===== src/rtl/sfifo_pkt_arbiter.sv =====
// sfifo_pkt_arbiter
//   Shares the slow FIFO write port between NSRC packet sources. One source is
//   granted at a time. Each packet goes out as a PID word, then a header word
//   {src_id, len, pkt_cnt}, then len payload words pulled from the source.
//   fifo_prog_full is only looked at when a grant is made, so the FIFO
//   threshold must leave room for a whole maximum-length packet.
//   Optional feature macro: SFIFO_ARB_STRICT_PRIO_EN
//     defined   -> fixed priority, lowest index wins
//     undefined -> round-robin, starting after the last granted source
module sfifo_pkt_arbiter #(
  parameter int          NSRC        = 3,
  parameter int          SFIFO_WIDTH = 32,
  parameter int          LEN_W       = 5,
  parameter int          MAX_LEN     = 16,
  parameter logic [31:0] PID         = 32'h4142504d
) (
  input  logic                        clk,
  input  logic                        rst_n,
  input  logic                        enable,
  input  logic                        clr_cnt,
  input  logic [NSRC-1:0]             src_req,
  input  logic [NSRC*LEN_W-1:0]       src_len,
  input  logic [NSRC*SFIFO_WIDTH-1:0] src_data,
  input  logic                        fifo_prog_full,
  output logic [NSRC-1:0]             src_gnt,
  output logic [LEN_W-1:0]            src_word_idx,
  output logic [NSRC-1:0]             src_done,
  output logic                        fifo_wr,
  output logic [SFIFO_WIDTH-1:0]      fifo_din,
  output logic                        busy,
  output logic [15:0]                 pkt_cnt,
  output logic [15:0]                 stall_cnt
);

  localparam int              IDX_W     = (NSRC > 1) ? $clog2(NSRC) : 1;
  localparam logic [LEN_W-1:0] MAX_LEN_L = LEN_W'(MAX_LEN);

  typedef enum logic [2:0] {
    ST_IDLE    = 3'd0,
    ST_HDR0    = 3'd1,
    ST_HDR1    = 3'd2,
    ST_PAYLOAD = 3'd3,
    ST_DONE    = 3'd4
  } state_t;

  // Registered state and outputs
  state_t                 state_r;
  logic [NSRC-1:0]        gnt_r;
  logic [IDX_W-1:0]       gnt_idx_r;
  logic [LEN_W-1:0]       len_r;
  logic [LEN_W-1:0]       idx_r;
  logic [NSRC-1:0]        done_r;
  logic                   wr_r;
  logic [SFIFO_WIDTH-1:0] din_r;
  logic                   busy_r;
  logic [15:0]            pkt_cnt_r;
  logic [15:0]            stall_cnt_r;
`ifndef SFIFO_ARB_STRICT_PRIO_EN
  logic [IDX_W-1:0]       rr_r;
  logic [IDX_W-1:0]       rr_nxt_s;
`endif

  // Next-state values
  state_t                 state_nxt_s;
  logic [NSRC-1:0]        gnt_nxt_s;
  logic [IDX_W-1:0]       gnt_idx_nxt_s;
  logic [LEN_W-1:0]       len_nxt_s;
  logic [LEN_W-1:0]       idx_nxt_s;
  logic [NSRC-1:0]        done_nxt_s;
  logic                   wr_nxt_s;
  logic [SFIFO_WIDTH-1:0] din_nxt_s;
  logic                   busy_nxt_s;
  logic [15:0]            pkt_cnt_nxt_s;
  logic [15:0]            stall_cnt_nxt_s;

  // Arbitration and source-side muxes
  logic                   pick_found_s;
  logic [IDX_W-1:0]       pick_idx_s;
  logic [LEN_W-1:0]       pick_len_s;
  logic [LEN_W-1:0]       pick_len_clamped_s;
  logic [SFIFO_WIDTH-1:0] word_s;
  logic [31:0]            hdr_s;

  // Choose the requester to grant in IDLE.
  always_comb begin
    pick_found_s = 1'b0;
    pick_idx_s   = '0;
`ifdef SFIFO_ARB_STRICT_PRIO_EN
    for (int j = 0; j < NSRC; j++) begin
      if (!pick_found_s && src_req[j]) begin
        pick_found_s = 1'b1;
        pick_idx_s   = IDX_W'(j);
      end else begin
        pick_found_s = pick_found_s;
      end
    end
`else
    // Search rr+1, rr+2, ... wrapping, so the last granted source goes last.
    for (int k = 1; k <= NSRC; k++) begin
      for (int j = 0; j < NSRC; j++) begin
        if (!pick_found_s && src_req[j] && (j == ((int'(rr_r) + k) % NSRC))) begin
          pick_found_s = 1'b1;
          pick_idx_s   = IDX_W'(j);
        end else begin
          pick_found_s = pick_found_s;
        end
      end
    end
`endif
  end

  // Select length of the chosen requester and payload word of the granted one.
  always_comb begin
    pick_len_s = '0;
    word_s     = '0;
    for (int j = 0; j < NSRC; j++) begin
      if (pick_idx_s == IDX_W'(j)) begin
        pick_len_s = src_len[j*LEN_W +: LEN_W];
      end else begin
        pick_len_s = pick_len_s;
      end
      if (gnt_idx_r == IDX_W'(j)) begin
        word_s = src_data[j*SFIFO_WIDTH +: SFIFO_WIDTH];
      end else begin
        word_s = word_s;
      end
    end
  end

  // Clamp oversize requests and build the second header word.
  always_comb begin
    if (pick_len_s > MAX_LEN_L) begin
      pick_len_clamped_s = MAX_LEN_L;
    end else begin
      pick_len_clamped_s = pick_len_s;
    end
    hdr_s = {8'(gnt_idx_r), 8'(len_r), pkt_cnt_r};
  end

  // Packet FSM: next state and next register values.
  always_comb begin
    state_nxt_s     = state_r;
    gnt_nxt_s       = gnt_r;
    gnt_idx_nxt_s   = gnt_idx_r;
    len_nxt_s       = len_r;
    idx_nxt_s       = idx_r;
    done_nxt_s      = '0;
    wr_nxt_s        = wr_r;
    din_nxt_s       = din_r;
    pkt_cnt_nxt_s   = pkt_cnt_r;
    stall_cnt_nxt_s = stall_cnt_r;
`ifndef SFIFO_ARB_STRICT_PRIO_EN
    rr_nxt_s        = rr_r;
`endif

    case (state_r)
      ST_IDLE: begin
        if (enable && pick_found_s && !fifo_prog_full) begin
          for (int j = 0; j < NSRC; j++) begin
            gnt_nxt_s[j] = (pick_idx_s == IDX_W'(j));
          end
          gnt_idx_nxt_s = pick_idx_s;
          len_nxt_s     = pick_len_clamped_s;
`ifndef SFIFO_ARB_STRICT_PRIO_EN
          rr_nxt_s      = pick_idx_s;
`endif
          state_nxt_s   = ST_HDR0;
        end else begin
          state_nxt_s = ST_IDLE;
        end
        // Time spent blocked by the FIFO, regardless of enable.
        if ((|src_req) && fifo_prog_full && (stall_cnt_r != 16'hFFFF)) begin
          stall_cnt_nxt_s = stall_cnt_r + 16'd1;
        end else begin
          stall_cnt_nxt_s = stall_cnt_r;
        end
      end
      ST_HDR0: begin
        wr_nxt_s    = 1'b1;
        din_nxt_s   = SFIFO_WIDTH'(PID);
        state_nxt_s = ST_HDR1;
      end
      ST_HDR1: begin
        din_nxt_s = SFIFO_WIDTH'(hdr_s);
        idx_nxt_s = '0;
        if (len_r == '0) begin
          done_nxt_s  = gnt_r;
          state_nxt_s = ST_DONE;
        end else begin
          state_nxt_s = ST_PAYLOAD;
        end
      end
      ST_PAYLOAD: begin
        din_nxt_s = word_s;
        if (idx_r == (len_r - LEN_W'(1))) begin
          done_nxt_s  = gnt_r;
          state_nxt_s = ST_DONE;
        end else begin
          idx_nxt_s   = idx_r + LEN_W'(1);
          state_nxt_s = ST_PAYLOAD;
        end
      end
      ST_DONE: begin
        wr_nxt_s      = 1'b0;
        gnt_nxt_s     = '0;
        idx_nxt_s     = '0;
        pkt_cnt_nxt_s = pkt_cnt_r + 16'd1;
        state_nxt_s   = ST_IDLE;
      end
      default: begin
        wr_nxt_s    = 1'b0;
        gnt_nxt_s   = '0;
        idx_nxt_s   = '0;
        state_nxt_s = ST_IDLE;
      end
    endcase

    // Clear wins over any increment in the same cycle.
    if (clr_cnt) begin
      pkt_cnt_nxt_s   = 16'd0;
      stall_cnt_nxt_s = 16'd0;
    end else begin
      pkt_cnt_nxt_s   = pkt_cnt_nxt_s;
      stall_cnt_nxt_s = stall_cnt_nxt_s;
    end

    busy_nxt_s = (state_nxt_s != ST_IDLE);
  end

  // State and output registers; async reset clears everything at once.
  always_ff @(posedge clk or negedge rst_n) begin
    if (!rst_n) begin
      state_r     <= ST_IDLE;
      gnt_r       <= '0;
      gnt_idx_r   <= '0;
      len_r       <= '0;
      idx_r       <= '0;
      done_r      <= '0;
      wr_r        <= 1'b0;
      din_r       <= '0;
      busy_r      <= 1'b0;
      pkt_cnt_r   <= 16'd0;
      stall_cnt_r <= 16'd0;
`ifndef SFIFO_ARB_STRICT_PRIO_EN
      rr_r        <= IDX_W'(NSRC - 1);
`endif
    end else begin
      state_r     <= state_nxt_s;
      gnt_r       <= gnt_nxt_s;
      gnt_idx_r   <= gnt_idx_nxt_s;
      len_r       <= len_nxt_s;
      idx_r       <= idx_nxt_s;
      done_r      <= done_nxt_s;
      wr_r        <= wr_nxt_s;
      din_r       <= din_nxt_s;
      busy_r      <= busy_nxt_s;
      pkt_cnt_r   <= pkt_cnt_nxt_s;
      stall_cnt_r <= stall_cnt_nxt_s;
`ifndef SFIFO_ARB_STRICT_PRIO_EN
      rr_r        <= rr_nxt_s;
`endif
    end
  end

  assign src_gnt      = gnt_r;
  assign src_word_idx = idx_r;
  assign src_done     = done_r;
  assign fifo_wr      = wr_r;
  assign fifo_din     = din_r;
  assign busy         = busy_r;
  assign pkt_cnt      = pkt_cnt_r;
  assign stall_cnt    = stall_cnt_r;

endmodule

===== config.mk =====
export PLATFORM = ihp-sg13g2
export DESIGN_NAME = sfifo_pkt_arbiter
export DESIGN_NICKNAME = d
export VERILOG_FILES = /design/src/rtl/sfifo_pkt_arbiter.sv
export SDC_FILE = /design/constraint.sdc
export NUM_CORES = 1
export LEC_CHECK = 0
export BUFFER_PORTS_ARGS = -buffer_cell sg13g2_buf_2
export CAP_MARGIN = 15
export CORE_MARGIN = 22
export CORE_UTILIZATION = 30
export DETAILED_ROUTE_END_ITERATION = 8
export PLACE_DENSITY = 0.53
export SLEW_MARGIN = 40
export SYNTH_ARGS = -nofsm -noshare
export SYNTH_HDL_FRONTEND = slang
export SYNTH_SLANG_ARGS = --single-unit
export TNS_END_PERCENT = 100

===== constraint.sdc =====
create_clock -name clk -period 1.8 [get_ports clk]
set_clock_uncertainty 0.1 [all_clocks]
set_input_delay 0.18 -clock clk [delete_from_list [all_inputs] [get_ports clk]]
set_output_delay 0.18 -clock clk [all_outputs]
set_load 0.03 [all_outputs]

# [Word level (Yosys, flattened, before mapping)]
# Index checks and enable logic that the tools add are counted.
[totals] reg_bits=89 input_bits=119 out_inout_bits=77
[op_classes] addsub=7 div_mod_pow=3 order_cmp=1 n_eq_ne=18 n_mux=42 bitwise_logic=2 reduce_logical=50
[ops] cell="2-bit by 32-bit == test with 1-bit output, first input constant" count=3
[ops] cell="3-bit by 32-bit == test with 1-bit output, first input constant" count=3
[ops] cell="32-bit logical NOT" count=3
[ops] cell="32-bit by 3-bit remainder unit with 32-bit output, second input constant" count=3
[ops] cell="32-bit two-way mux" count=3
[ops] cell="32-bit one-hot mux with 3 select lines" count=1
[ops] cell="16-bit two-way mux" count=5
[ops] cell="16-bit by 1-bit adder with 16-bit output, second input constant" count=2
[ops] cell="5-bit two-way mux" count=5
[ops] cell="1-bit logical AND" count=21
[ops] cell="16-bit != test, second input constant" count=1
[ops] cell="3-bit two-way mux" count=5
[ops] cell="2-bit two-way mux" count=7
[ops] cell="3-bit one-hot mux with 2 select lines" count=2
[ops] cell="3-bit one-hot mux with 4 select lines" count=1
[ops] cell="1-bit two-way mux" count=11
[ops] cell="5-bit one-hot mux with 2 select lines" count=1
[ops] cell="1-bit logical NOT" count=9
[ops] cell="3-bit OR reduction" count=3
[ops] cell="2-bit AND reduction" count=4
[ops] cell="2-bit by 2-bit adder with 3-bit output, second input constant" count=2
[ops] cell="3-bit by 2-bit == test with 1-bit output, second input constant" count=2
[ops] cell="2-bit nonzero test" count=3
[ops] cell="3-bit nonzero test" count=2
[ops] cell="16 further kinds" count=21

# [Logic depth before layout (Yosys ltp)]
# Gate-level depths: netlist of run 1.
[depth] ltp_word=43 depth_mapped=8 mapped_depth_nobuf=6

# [Worst setup path before layout of run 1]
# No wires, ideal clock.
[synth_timing] path_kind="reg2reg" start="register stall_cnt_r[0] (netlist: stall_cnt[0])" end="register stall_cnt_r[14] (netlist: stall_cnt[14])" t_arrival_ps=1213 path_slack_ps=364 path_stages_with_launch=7 path_cell_list="dfrbpq_1 and4_1 buf_1 nand3_1 nor4_1 mux2_1 nor2b_1"
[synth_between] elab_chain_len=4 word_cells_on_any_way=8 classes_between="add/sub (1); eq/ne (1); mux (3); reduce/logical (3)"
[synth_lines] element="from (decl)" line_no="57" text="logic [15:0] stall_cnt_r;"
[synth_lines] element="from (signal assigned)" line_no="258" text="stall_cnt_r <= stall_cnt_nxt_s;"
[synth_lines] element="16-bit by 1-bit adder with 16-bit output / 16-bit != test (equally long branches)" line_no="173, 172"
[synth_lines] element="16-bit two-way mux / 1-bit logical AND (equally long branches)" line_no="172" text="if ((|src_req) && fifo_prog_full && (stall_cnt_r != 16'hFFFF)) begin"
[synth_lines] element="16-bit two-way mux / 2-bit nonzero test (equally long branches)"
[synth_lines] element="16-bit two-way mux / 2-bit AND reduction (equally long branches)"
# Parallel ways exist; a longest one is shown, timed or not. The select of a mux whose other input is x is not followed.
# A chain may end at the register's enable or synchronous reset.

# [Worst setup path after layout of run 1]
[layout_timing] start="register gnt_idx_r[1]" end="register din_r[3] (netlist: fifo_din[3])"
[layout_between] elab_chain_len=5 word_cells_on_any_way=7 classes_between="eq/ne (2); mux (4); reduce/logical (1)"
[layout_lines] element="from (decl)" line_no="49" text="logic [IDX_W-1:0] gnt_idx_r;"
[layout_lines] element="from (signal assigned)" line_no="250" text="gnt_idx_r <= gnt_idx_nxt_s;"
[layout_lines] element="2-bit logical NOT" line_no="122" text="if (gnt_idx_r == IDX_W'(j)) begin"
[layout_lines] element="32-bit two-way mux (2 in a row)" line_no="122"
[layout_lines] element="32-bit two-way mux (*)" line_no="122"
[layout_lines] element="32-bit one-hot mux with 3 select lines (*)" line_no="156" text="case (state_r)"
[layout_lines] element="to (signal assigned)" line_no="255" text="din_r <= din_nxt_s;"
[layout_lines] element="to (decl)" line_no="54" text="logic [SFIFO_WIDTH-1:0] din_r;"
# Mark *: on every way between the ends. The rest lies on a longest branch, timed or not.

==> results.json, run 1 <==
{
  "ys.flop_type": "dfrbpq_1",
  "crit_type": "reg2reg",
  "crit_family": "buffers and inverters",
  "synthTopCellsByCount": "dfrbpq_1, nor2_1, nand2_1",
  "gp_congestion": 0.6084,
  "layout_min_cycle_time_ns": 1.548,
  "startpoint_type": "register",
  "synth_warnings": 1,
  "grt_pass1_wl_mm": 38.22,
  "max_slew_margin": 0.8212,
  "cp.arrival_ns": 1.63,
  "drive_gt1_frac": 0.2735,
  "power_density_mw_per_mm2": 721.2,
  "fin_tns_setup_ns": 0,
  "vias": 4822,
  "violations": "fanout limit",
  "yosysTopAreaCell": "dfrbpq_1",
  "nNetsFinal": 921,
  "dieHeight_um": 217.2,
  "start_util": 0.3063,
  "coreArea_mm2": 0.02939,
  "ys_ff_latch": 88,
  "grt.total_usage": 0.07257,
  "grt_max_degree": 17,
  "fin_crit_sh": 0.8599,
  "syn_avg_cell_area_um2": 15.91,
  "port_buffers": 195,
  "total_power_mw": 8.442,
  "clock-sinks": 88,
  "clk_pin_slew_ns": 0.03,
  "nWellTaps": 0,
  "drt-initial-drc-count": 164,
  "n_antenna_cell": 0,
  "status": "finished, violations left",
  "max-vdd-ir-drop_v": 0.01669,
  "cts_tree": "done",
  "route.detailed.drc": 0,
  "crit_path_end_kind": "register",
  "overflow": 0,
  "fmax_mhz": 646.1,
  "synth.most_common_cell": "dfrbpq_1",
  "syn_to_final_growth_pct": 30.03,
  "synth.net_count": 685,
  "antenna_found_initial": 0,
  "crit_path_max_fanout": 8,
  "setup_violations": 0,
  "placed_cell_area_mm2": 0.01090,
  "cts_setup_buffers": 0,
  "dpl.hpwl_mm": 21.58,
  "wl_mm": 25.76,
  "ios": 196,
  "multi_input_area_mm2": 0.004248,
  "yosysSeqAreaShare": 0.4789,
  "synth_area_leaders": "dfrbpq_1, mux2_1, nor2_1",
  "regToRegSetupSlack_ns": 0.25,
  "wl_per_cell_um": 31.88,
  "die_area_mm2": 0.04719,
  "syn_inst": 566,
  "fin_util": 0.3983,
  "final-seq-area_mm2": 0.004311,
  "path_cells": "nor2_1 -> buf_1 -> buf_1 -> a22oi_1 -> nand2_1 -> a22oi_1 -> inv_1",
  "ctsRootBufferMaster": "buf_8",
  "cap_viol_max_count": 0,
  "rsz0062_at_grt": "false",
  "cts_buffer_depth": 2,
  "leakage_nw": 1167,
  "fillCellCount": 1879,
  "fin_area_mm2": 0.01171,
  "die_x_um": 217.2,
  "viasPerCell": 5.968,
  "yosysUniqueCellTypes": 32,
  "drt-pass1-iter-count": 4,
  "required_ns": 1.88,
  "synth_top_area_frac": 0.4789,
  "clk_latency_ns": 0.30,
  "worst_pin_slew_ns": 0.4483,
  "grt_pass1_vias": 5172,
  "fp-row-count": 45,
  "drv_fanout": 1,
  "crit_buf_inv": 3,
  "critPathMaxStageDelay_ns": 0.34,
  "hold_class": "in2async",
  "cts_made_buffers": 17,
  "ant_nets": 0,
  "maxSlewViolCount": 0,
  "slowest_stage": "nor2_1",
  "syn-cell-area_mm2": 0.009003,
  "h-tree-depth": 4,
  "hold_violations": 0
}
## path summary, 6_finish.rpt
check	start	endpoint	depth (start not counted)
worst min-delay path	rst_n	gnt_idx_r[0]	1
worst max register to register	gnt_idx_r[1]	fifo_din[3]	7
max in group asynchronous	rst_n	stall_cnt[9]	3
worst min register to register	fifo_din[1]	fifo_din[1]	2
worst max-delay path	gnt_idx_r[1]	fifo_din[3]	7
min in group clk	src_data[61]	fifo_din[29]	3
## state kept, by name, summed over array words and instances, names as in the netlist, 2 cells and up
name / count
src_word_idx: 5
pkt_cnt: 16
stall_cnt: 16
state_r: 3
src_done: 3
fifo_din: 32
src_gnt: 3
gnt_idx_r: 2
len_r: 5
## metrics by stage
step	instances	setup WS, ns	hold WS (ns)
global placement	782	0.1753	0.1740
floorplan	566	0.3642	0.1770
global route	808	0.03503	0.004920
detailed placement	782	0.1913	0.1770
finish	808	0.2522	0.01948
CTS	808	0.1931	0.008203
## layer usage
metal,track usage,routed length [um],share of wire,vias to the layer above
Metal5,0,11,0.00043,-
Metal4,0,457,0.018,2
Metal3,0.1300,13040,0.51,81
Metal2,0.1633,12260,0.48,2229
Metal1,-,-,-,2510
## cells in the final DEF (no fill, tap or decap), types with 28 or more instances in the layout
| cell | count |
|---|---|
| nor2_1 | 68 |
| o21ai_1 | 34 |
| a22oi_1 | 44 |
| mux2_1 | 36 |
| nand2_1 | 57 |
| inv_1 | 28 |
| buf_2 | 197 |
| dfrbpq_1 | 88 |
| buf_1 | 60 |
| a21oi_1 | 45 |
## what timing repair did
action                    in CTS  in global routing
hold buffers                   1                  0
hold endpoints to repair       1                  0
gates resized for setup        0                  0
## cell type report
class	instances	area share
repair buffers	258	0.1913
flip-flops and latches	88	0.3683
clock buffers	17	0.06401
clock inverters	8	0.003720
multi-input cells	416	0.3628
inverters	21	0.009919
## where the power goes
part / internal (mW) / switching (mW)
sequential: 3.37 / 0.267
combinational: 1.07 / 1.77
clock: 1.34 / 0.630
total: 5.78 / 2.66
## kinds of logic after synthesis
kind of cell | Yosys count | share of synthesized area
simple gates | 213 | 0.1973
compound gates | 139 | 0.1566
flops | 88 | 0.4789
buf+inv | 62 | 0.04938
mux | 36 | 0.07256
xor+xnor | 28 | 0.04515
No activity file was read; power rests on OpenSTA's default activity.
==> inputs of run 2 (changes only) <==
CORE_MARGIN = 20   (was 22)
GPL_TIMING_DRIVEN = 0   (was not set)
==> run 2 against run 1 <==
Effect of this change: the run still ends with fanout limit unresolved; count of clock-buffer cells in the layout stayed put; critical path depth rose by 2; fmax shrank 7.5%; power increased by 3.5%; largest power group unchanged; final cell count up 3.6%; highest routed layer is now Metal4; setup slack lost 0.13 ns; routed wire length up 9.6%; clock power barely moved.
==> results.json, run 2 (synthesis gave the netlist of run 1 again) <==
{
  "gp_congestion": 0.5912,
  "cp.arrival_ns": 1.76,
  "cp_common_cell": "buf_2",
  "grt_pass1_wl_mm": 40.30,
  "placed_cell_area_mm2": 0.01107,
  "metal4_usage": 0.0007852,
  "total_power_mw": 8.737,
  "fillCellCount": 1875,
  "maxSlewViolCount": 0,
  "nWellTaps": 0,
  "max_slew_margin": 0.8881,
  "dpl.hpwl_mm": 23.60,
  "vias": 4932,
  "crit_buf_inv": 6,
  "leakage_nw": 1151,
  "port_buffers": 194,
  "final_cell_mix": "buf_2, dfrbpq_1, buf_1",
  "power_density_mw_per_mm2": 726.4,
  "drt-pass1-iter-count": 4,
  "use_metal2": 0.1819,
  "fmax_mhz": 597.7,
  "slowest_stage": "mux2_1",
  "whs_path_depth": 3,
  "max-vdd-ir-drop_v": 0.01096,
  "final_common_cell": "buf_2",
  "syn_to_final_growth_pct": 33.60,
  "route.detailed.drc": 0,
  "startpoint_type": "register",
  "nNetsFinal": 950,
  "drv_fanout": 1,
  "viasPerCell": 5.892,
  "hold_class": "in2reg",
  "cts_buffer_depth": 2,
  "ctsRootBufferMaster": "buf_8",
  "clk_latency_ns": 0.31,
  "setup_ws_ns": 0.1269,
  "overflow": 0,
  "drive_gt1_frac": 0.2784,
  "coreArea_mm2": 0.02939,
  "critPathMaxStageDelay_ns": 0.20,
  "cts_made_buffers": 17,
  "multi_input_area_mm2": 0.004248,
  "largest_reg_flops": 32,
  "die_area_mm2": 0.04547,
  "fin_area_mm2": 0.01203,
  "critical_path_depth": 9,
  "drt-initial-drc-count": 271,
  "cap_viol_max_count": 0,
  "metal3_usage": 0.1479,
  "wl_per_cell_um": 33.75,
  "clock-sinks": 88,
  "grt.total_usage": 0.08184,
  "required_ns": 1.88,
  "layout_min_cycle_time_ns": 1.673,
  "ios": 196,
  "fp-row-count": 45,
  "grt.busiest_layer": "Metal2",
  "n_antenna_cell": 0,
  "start_util": 0.3063,
  "crit_type": "reg2reg",
  "crit_path_end_kind": "register",
  "setup_violations": 0,
  "reg2reg_depth": 9,
  "violations": "fanout limit",
  "rsz0062_at_grt": "false",
  "wl_mm": 28.25,
  "whs_ns": 0.02755,
  "crit_path_max_fanout": 8,
  "die_x_um": 213.2,
  "final-seq-area_mm2": 0.004311,
  "grt_pass1_vias": 5256,
  "fin_util": 0.4092,
  "antenna_found_initial": 0,
  "hold_violations": 0,
  "pre_cts_ws_ns": -0.1882,
  "crit_family": "buffers and inverters",
  "worst_pin_slew_ns": 0.2807,
  "fin_crit_sh": 0.9295,
  "path_cells": "buf_2 -> buf_2 -> buf_2 -> buf_2 -> buf_1 -> buf_2 -> mux2_1 -> a22oi_1 -> o21ai_1",
  "ant_nets": 0,
  "grt_max_degree": 17,
  "h-tree-depth": 4,
  "status": "finished, violations left",
  "clk_pin_slew_ns": 0.03,
  "cts_tree": "done",
  "dieHeight_um": 213.2
}
[run 2: where the power goes]
| part | total (mW) | switching [mW] | internal (mW) |
|---|---|---|---|
| clock network | 1.98 | 0.633 | 1.34 |
| logic | 3.20 | 2.03 | 1.17 |
| registers | 3.56 | 0.190 | 3.37 |
| total | 8.74 | 2.86 | 5.88 |
[run 2: worst reg2reg max path: cells and delay by family, from the launching register on]
kind            cells  stage delay, ns
buf+inv             6            0.89
mux                 1            0.20
compound gates      2            0.18
flops               1            0.17
[run 2: metrics by stage]
step / std cells / TNS [ns]
4_1_cts: 827 / 0
2_1_floorplan: 566 / 0
6_report: 837 / 0
5_1_grt: 837 / 0
3_3_place_gp: 760 / 0
3_5_place_dp: 802 / -1.118
[run 2: layer usage]
metal / wire [um] / part of all wire
Metal3: 14420 / 0.51
Metal5: 0 / 0
Metal4: 279 / 0.0099
Metal2: 13550 / 0.48
[run 2: cell type report]
class / count / area share
clock inverter: 8 / 0.003620
buffer: 41 / 0.02730
multi-input combinational: 416 / 0.3531
inverter: 21 / 0.009655
sequential: 88 / 0.3584
timing repair buffer: 246 / 0.1855
clock buffer: 17 / 0.06230
[run 2: worst paths after layout]
kind,from,to,slack (ns)
max in group asynchronous,rst_n,stall_cnt[11],0.67
min in group asynchronous,rst_n,stall_cnt[15],0.32
min reg2reg,fifo_din[7],fifo_din[7],0.18
max,gnt_idx_r[1],fifo_din[28],0.13
max reg2reg,gnt_idx_r[1],fifo_din[28],0.13
min,src_data[59],fifo_din[27],0.03
[run 2: repair_timing]
action / CTS / global route
gates resized for setup: 4 / 4
hold buffers: 0 / 8
setup endpoints to repair: 10 / 16
pin swaps: 0 / 1
hold endpoints to repair: 0 / 8
cloned: 0 / 0
setup buffers: 0 / 2
==> inputs of run 3 (changes only) <==
CORE_ASPECT_RATIO = 0.75   (was not set)
==> run 3 against run 2 <==
Effect of this change: the flow still finishes with violations (fanout limit); combinational power hardly changed; fmax shrank 1.3%; via count down 0.71%; clock power hardly changed; core utilization grew 0.77 points; register-to-register slack lost 0.02 ns; non-clock buffer count decreased by 5; critical path type unchanged; largest power group unchanged; highest routed layer unchanged.
==> results.json, run 3 (synthesis gave the netlist of run 1 again) <==
{
  "fmax_mhz": 589.8,
  "slowest_stage": "buf_2",
  "drt-initial-drc-count": 108,
  "overflow": 0,
  "drive_gt1_frac": 0.2752,
  "cap_viol_max_count": 0,
  "crit_path_max_fanout": 8,
  "rsz0062_at_grt": "false",
  "crit_family": "buffers and inverters",
  "fp-row-count": 38,
  "required_ns": 1.86,
  "violations": "fanout limit",
  "worstHoldStart": "clr_cnt",
  "drv_fanout": 1,
  "hold_violations": 0,
  "grt.total_usage": 0.08233,
  "grt.busiest_layer": "Metal2",
  "metal4_usage": 0.001533,
  "path_cells": "buf_1 -> inv_1 -> buf_2 -> nor2_1 -> buf_1 -> buf_1 -> a22oi_1 -> nor2_1 -> a21oi_1 -> o21ai_1",
  "ctsRootBufferMaster": "buf_8",
  "cts_tree": "done",
  "final-seq-area_mm2": 0.004311,
  "fin_util": 0.4169,
  "clk_pin_slew_ns": 0.03,
  "ios": 196,
  "hold_class": "in2reg",
  "n_antenna_cell": 0,
  "route.detailed.drc": 0,
  "maxSlewViolCount": 0,
  "worst_pin_slew_ns": 0.3425,
  "rr_startpoint": "gnt_idx_r[0]",
  "syn_to_final_growth_pct": 32.83,
  "max-vdd-ir-drop_v": 0.01261,
  "h-tree-depth": 4,
  "multi_input_area_mm2": 0.004248,
  "leakage_nw": 1112,
  "crit_buf_inv": 5,
  "fillCellCount": 1816,
  "dieHeight_um": 190.0,
  "dp_cells": 803,
  "die_area_mm2": 0.04561,
  "whs_ns": 0.01309,
  "cp_common_cell": "buf_1",
  "grt_pass1_vias": 5366,
  "startpoint_type": "register",
  "cts_setup_buffers": 0,
  "start_util": 0.3139,
  "die_x_um": 240.0,
  "grt_pass1_wl_mm": 41.34,
  "critPathMaxStageDelay_ns": 0.18,
  "crit_path_end_kind": "register",
  "drt-pass1-iter-count": 4,
  "crit_path_start": "gnt_idx_r[0]",
  "antenna_found_initial": 0,
  "total_power_mw": 8.757,
  "vias": 4897,
  "viasPerCell": 5.886,
  "clk_latency_ns": 0.30,
  "final_cell_mix": "buf_2, dfrbpq_1, buf_1",
  "fin_area_mm2": 0.01196,
  "layout_min_cycle_time_ns": 1.696,
  "port_buffers": 194,
  "status": "finished, violations left",
  "crit_type": "reg2reg",
  "fin_crit_sh": 0.9420,
  "coreArea_mm2": 0.02868,
  "ant_nets": 0,
  "cp.arrival_ns": 1.76,
  "cts_buffer_depth": 2,
  "final_common_cell": "buf_2",
  "gp_congestion": 0.6166,
  "nNetsFinal": 945,
  "nWellTaps": 0,
  "use_metal2": 0.1707,
  "wl_per_cell_um": 34.11,
  "grt_max_degree": 17,
  "clock-sinks": 88,
  "metal3_usage": 0.1578,
  "dpl.hpwl_mm": 23.95,
  "max_slew_margin": 0.8634,
  "placed_cell_area_mm2": 0.01108,
  "fin_cells": 832,
  "power_density_mw_per_mm2": 732.3,
  "largest_reg_flops": 32,
  "wl_mm": 28.38,
  "cts_made_buffers": 17,
  "setup_violations": 0,
  "regToRegSetupSlack_ns": 0.10
}
## run 3: path summary, 6_finish.rpt
check,cells past startpoint,end
min in group asynchronous,2,src_gnt[2]
worst min register to register,2,fifo_din[9]
max in group asynchronous,5,stall_cnt[7]
worst max register to register,10,fifo_din[15]
worst min-delay path,2,stall_cnt[8]
worst max-delay path,10,fifo_din[15]
## run 3: repair_timing
item,4_1_cts,5_1_grt
resized for setup,3,5
pin swaps,0,0
hold buffers,4,0
hold endpoints to repair,4,0
setup endpoints to repair,14,22
## run 3: layout make-up
class / count / share of cell area
Inverter: 21 / 0.009710
Buffer: 41 / 0.02792
Sequential cell: 88 / 0.3605
Timing Repair Buffer: 241 / 0.1804
Clock inverter: 8 / 0.003641
Clock buffer: 17 / 0.06266
Multi-Input combinational cell: 416 / 0.3552
## run 3: per-stage QoR
stage / TNS, ns / worst slack (ns)
6_report: 0 / 0.1045
4_1_cts: 0 / 0.01051
3_5_place_dp: -1.233 / -0.1461
3_3_place_gp: 0 / 0.09047
5_1_grt: 0 / 0.002581
2_1_floorplan: 0 / 0.3642
## run 3: power by group
part,internal [mW],switching [mW]
Sequential,3.37,0.187
Clock,1.34,0.650
Combinational,1.17,2.04
## run 3: layer usage
| metal | share of wire | routed length, um |
|---|---|---|
| Metal4 | 0.014 | 389 |
| Metal3 | 0.54 | 15270 |
| Metal2 | 0.45 | 12720 |
| Metal5 | 0 | 0 |
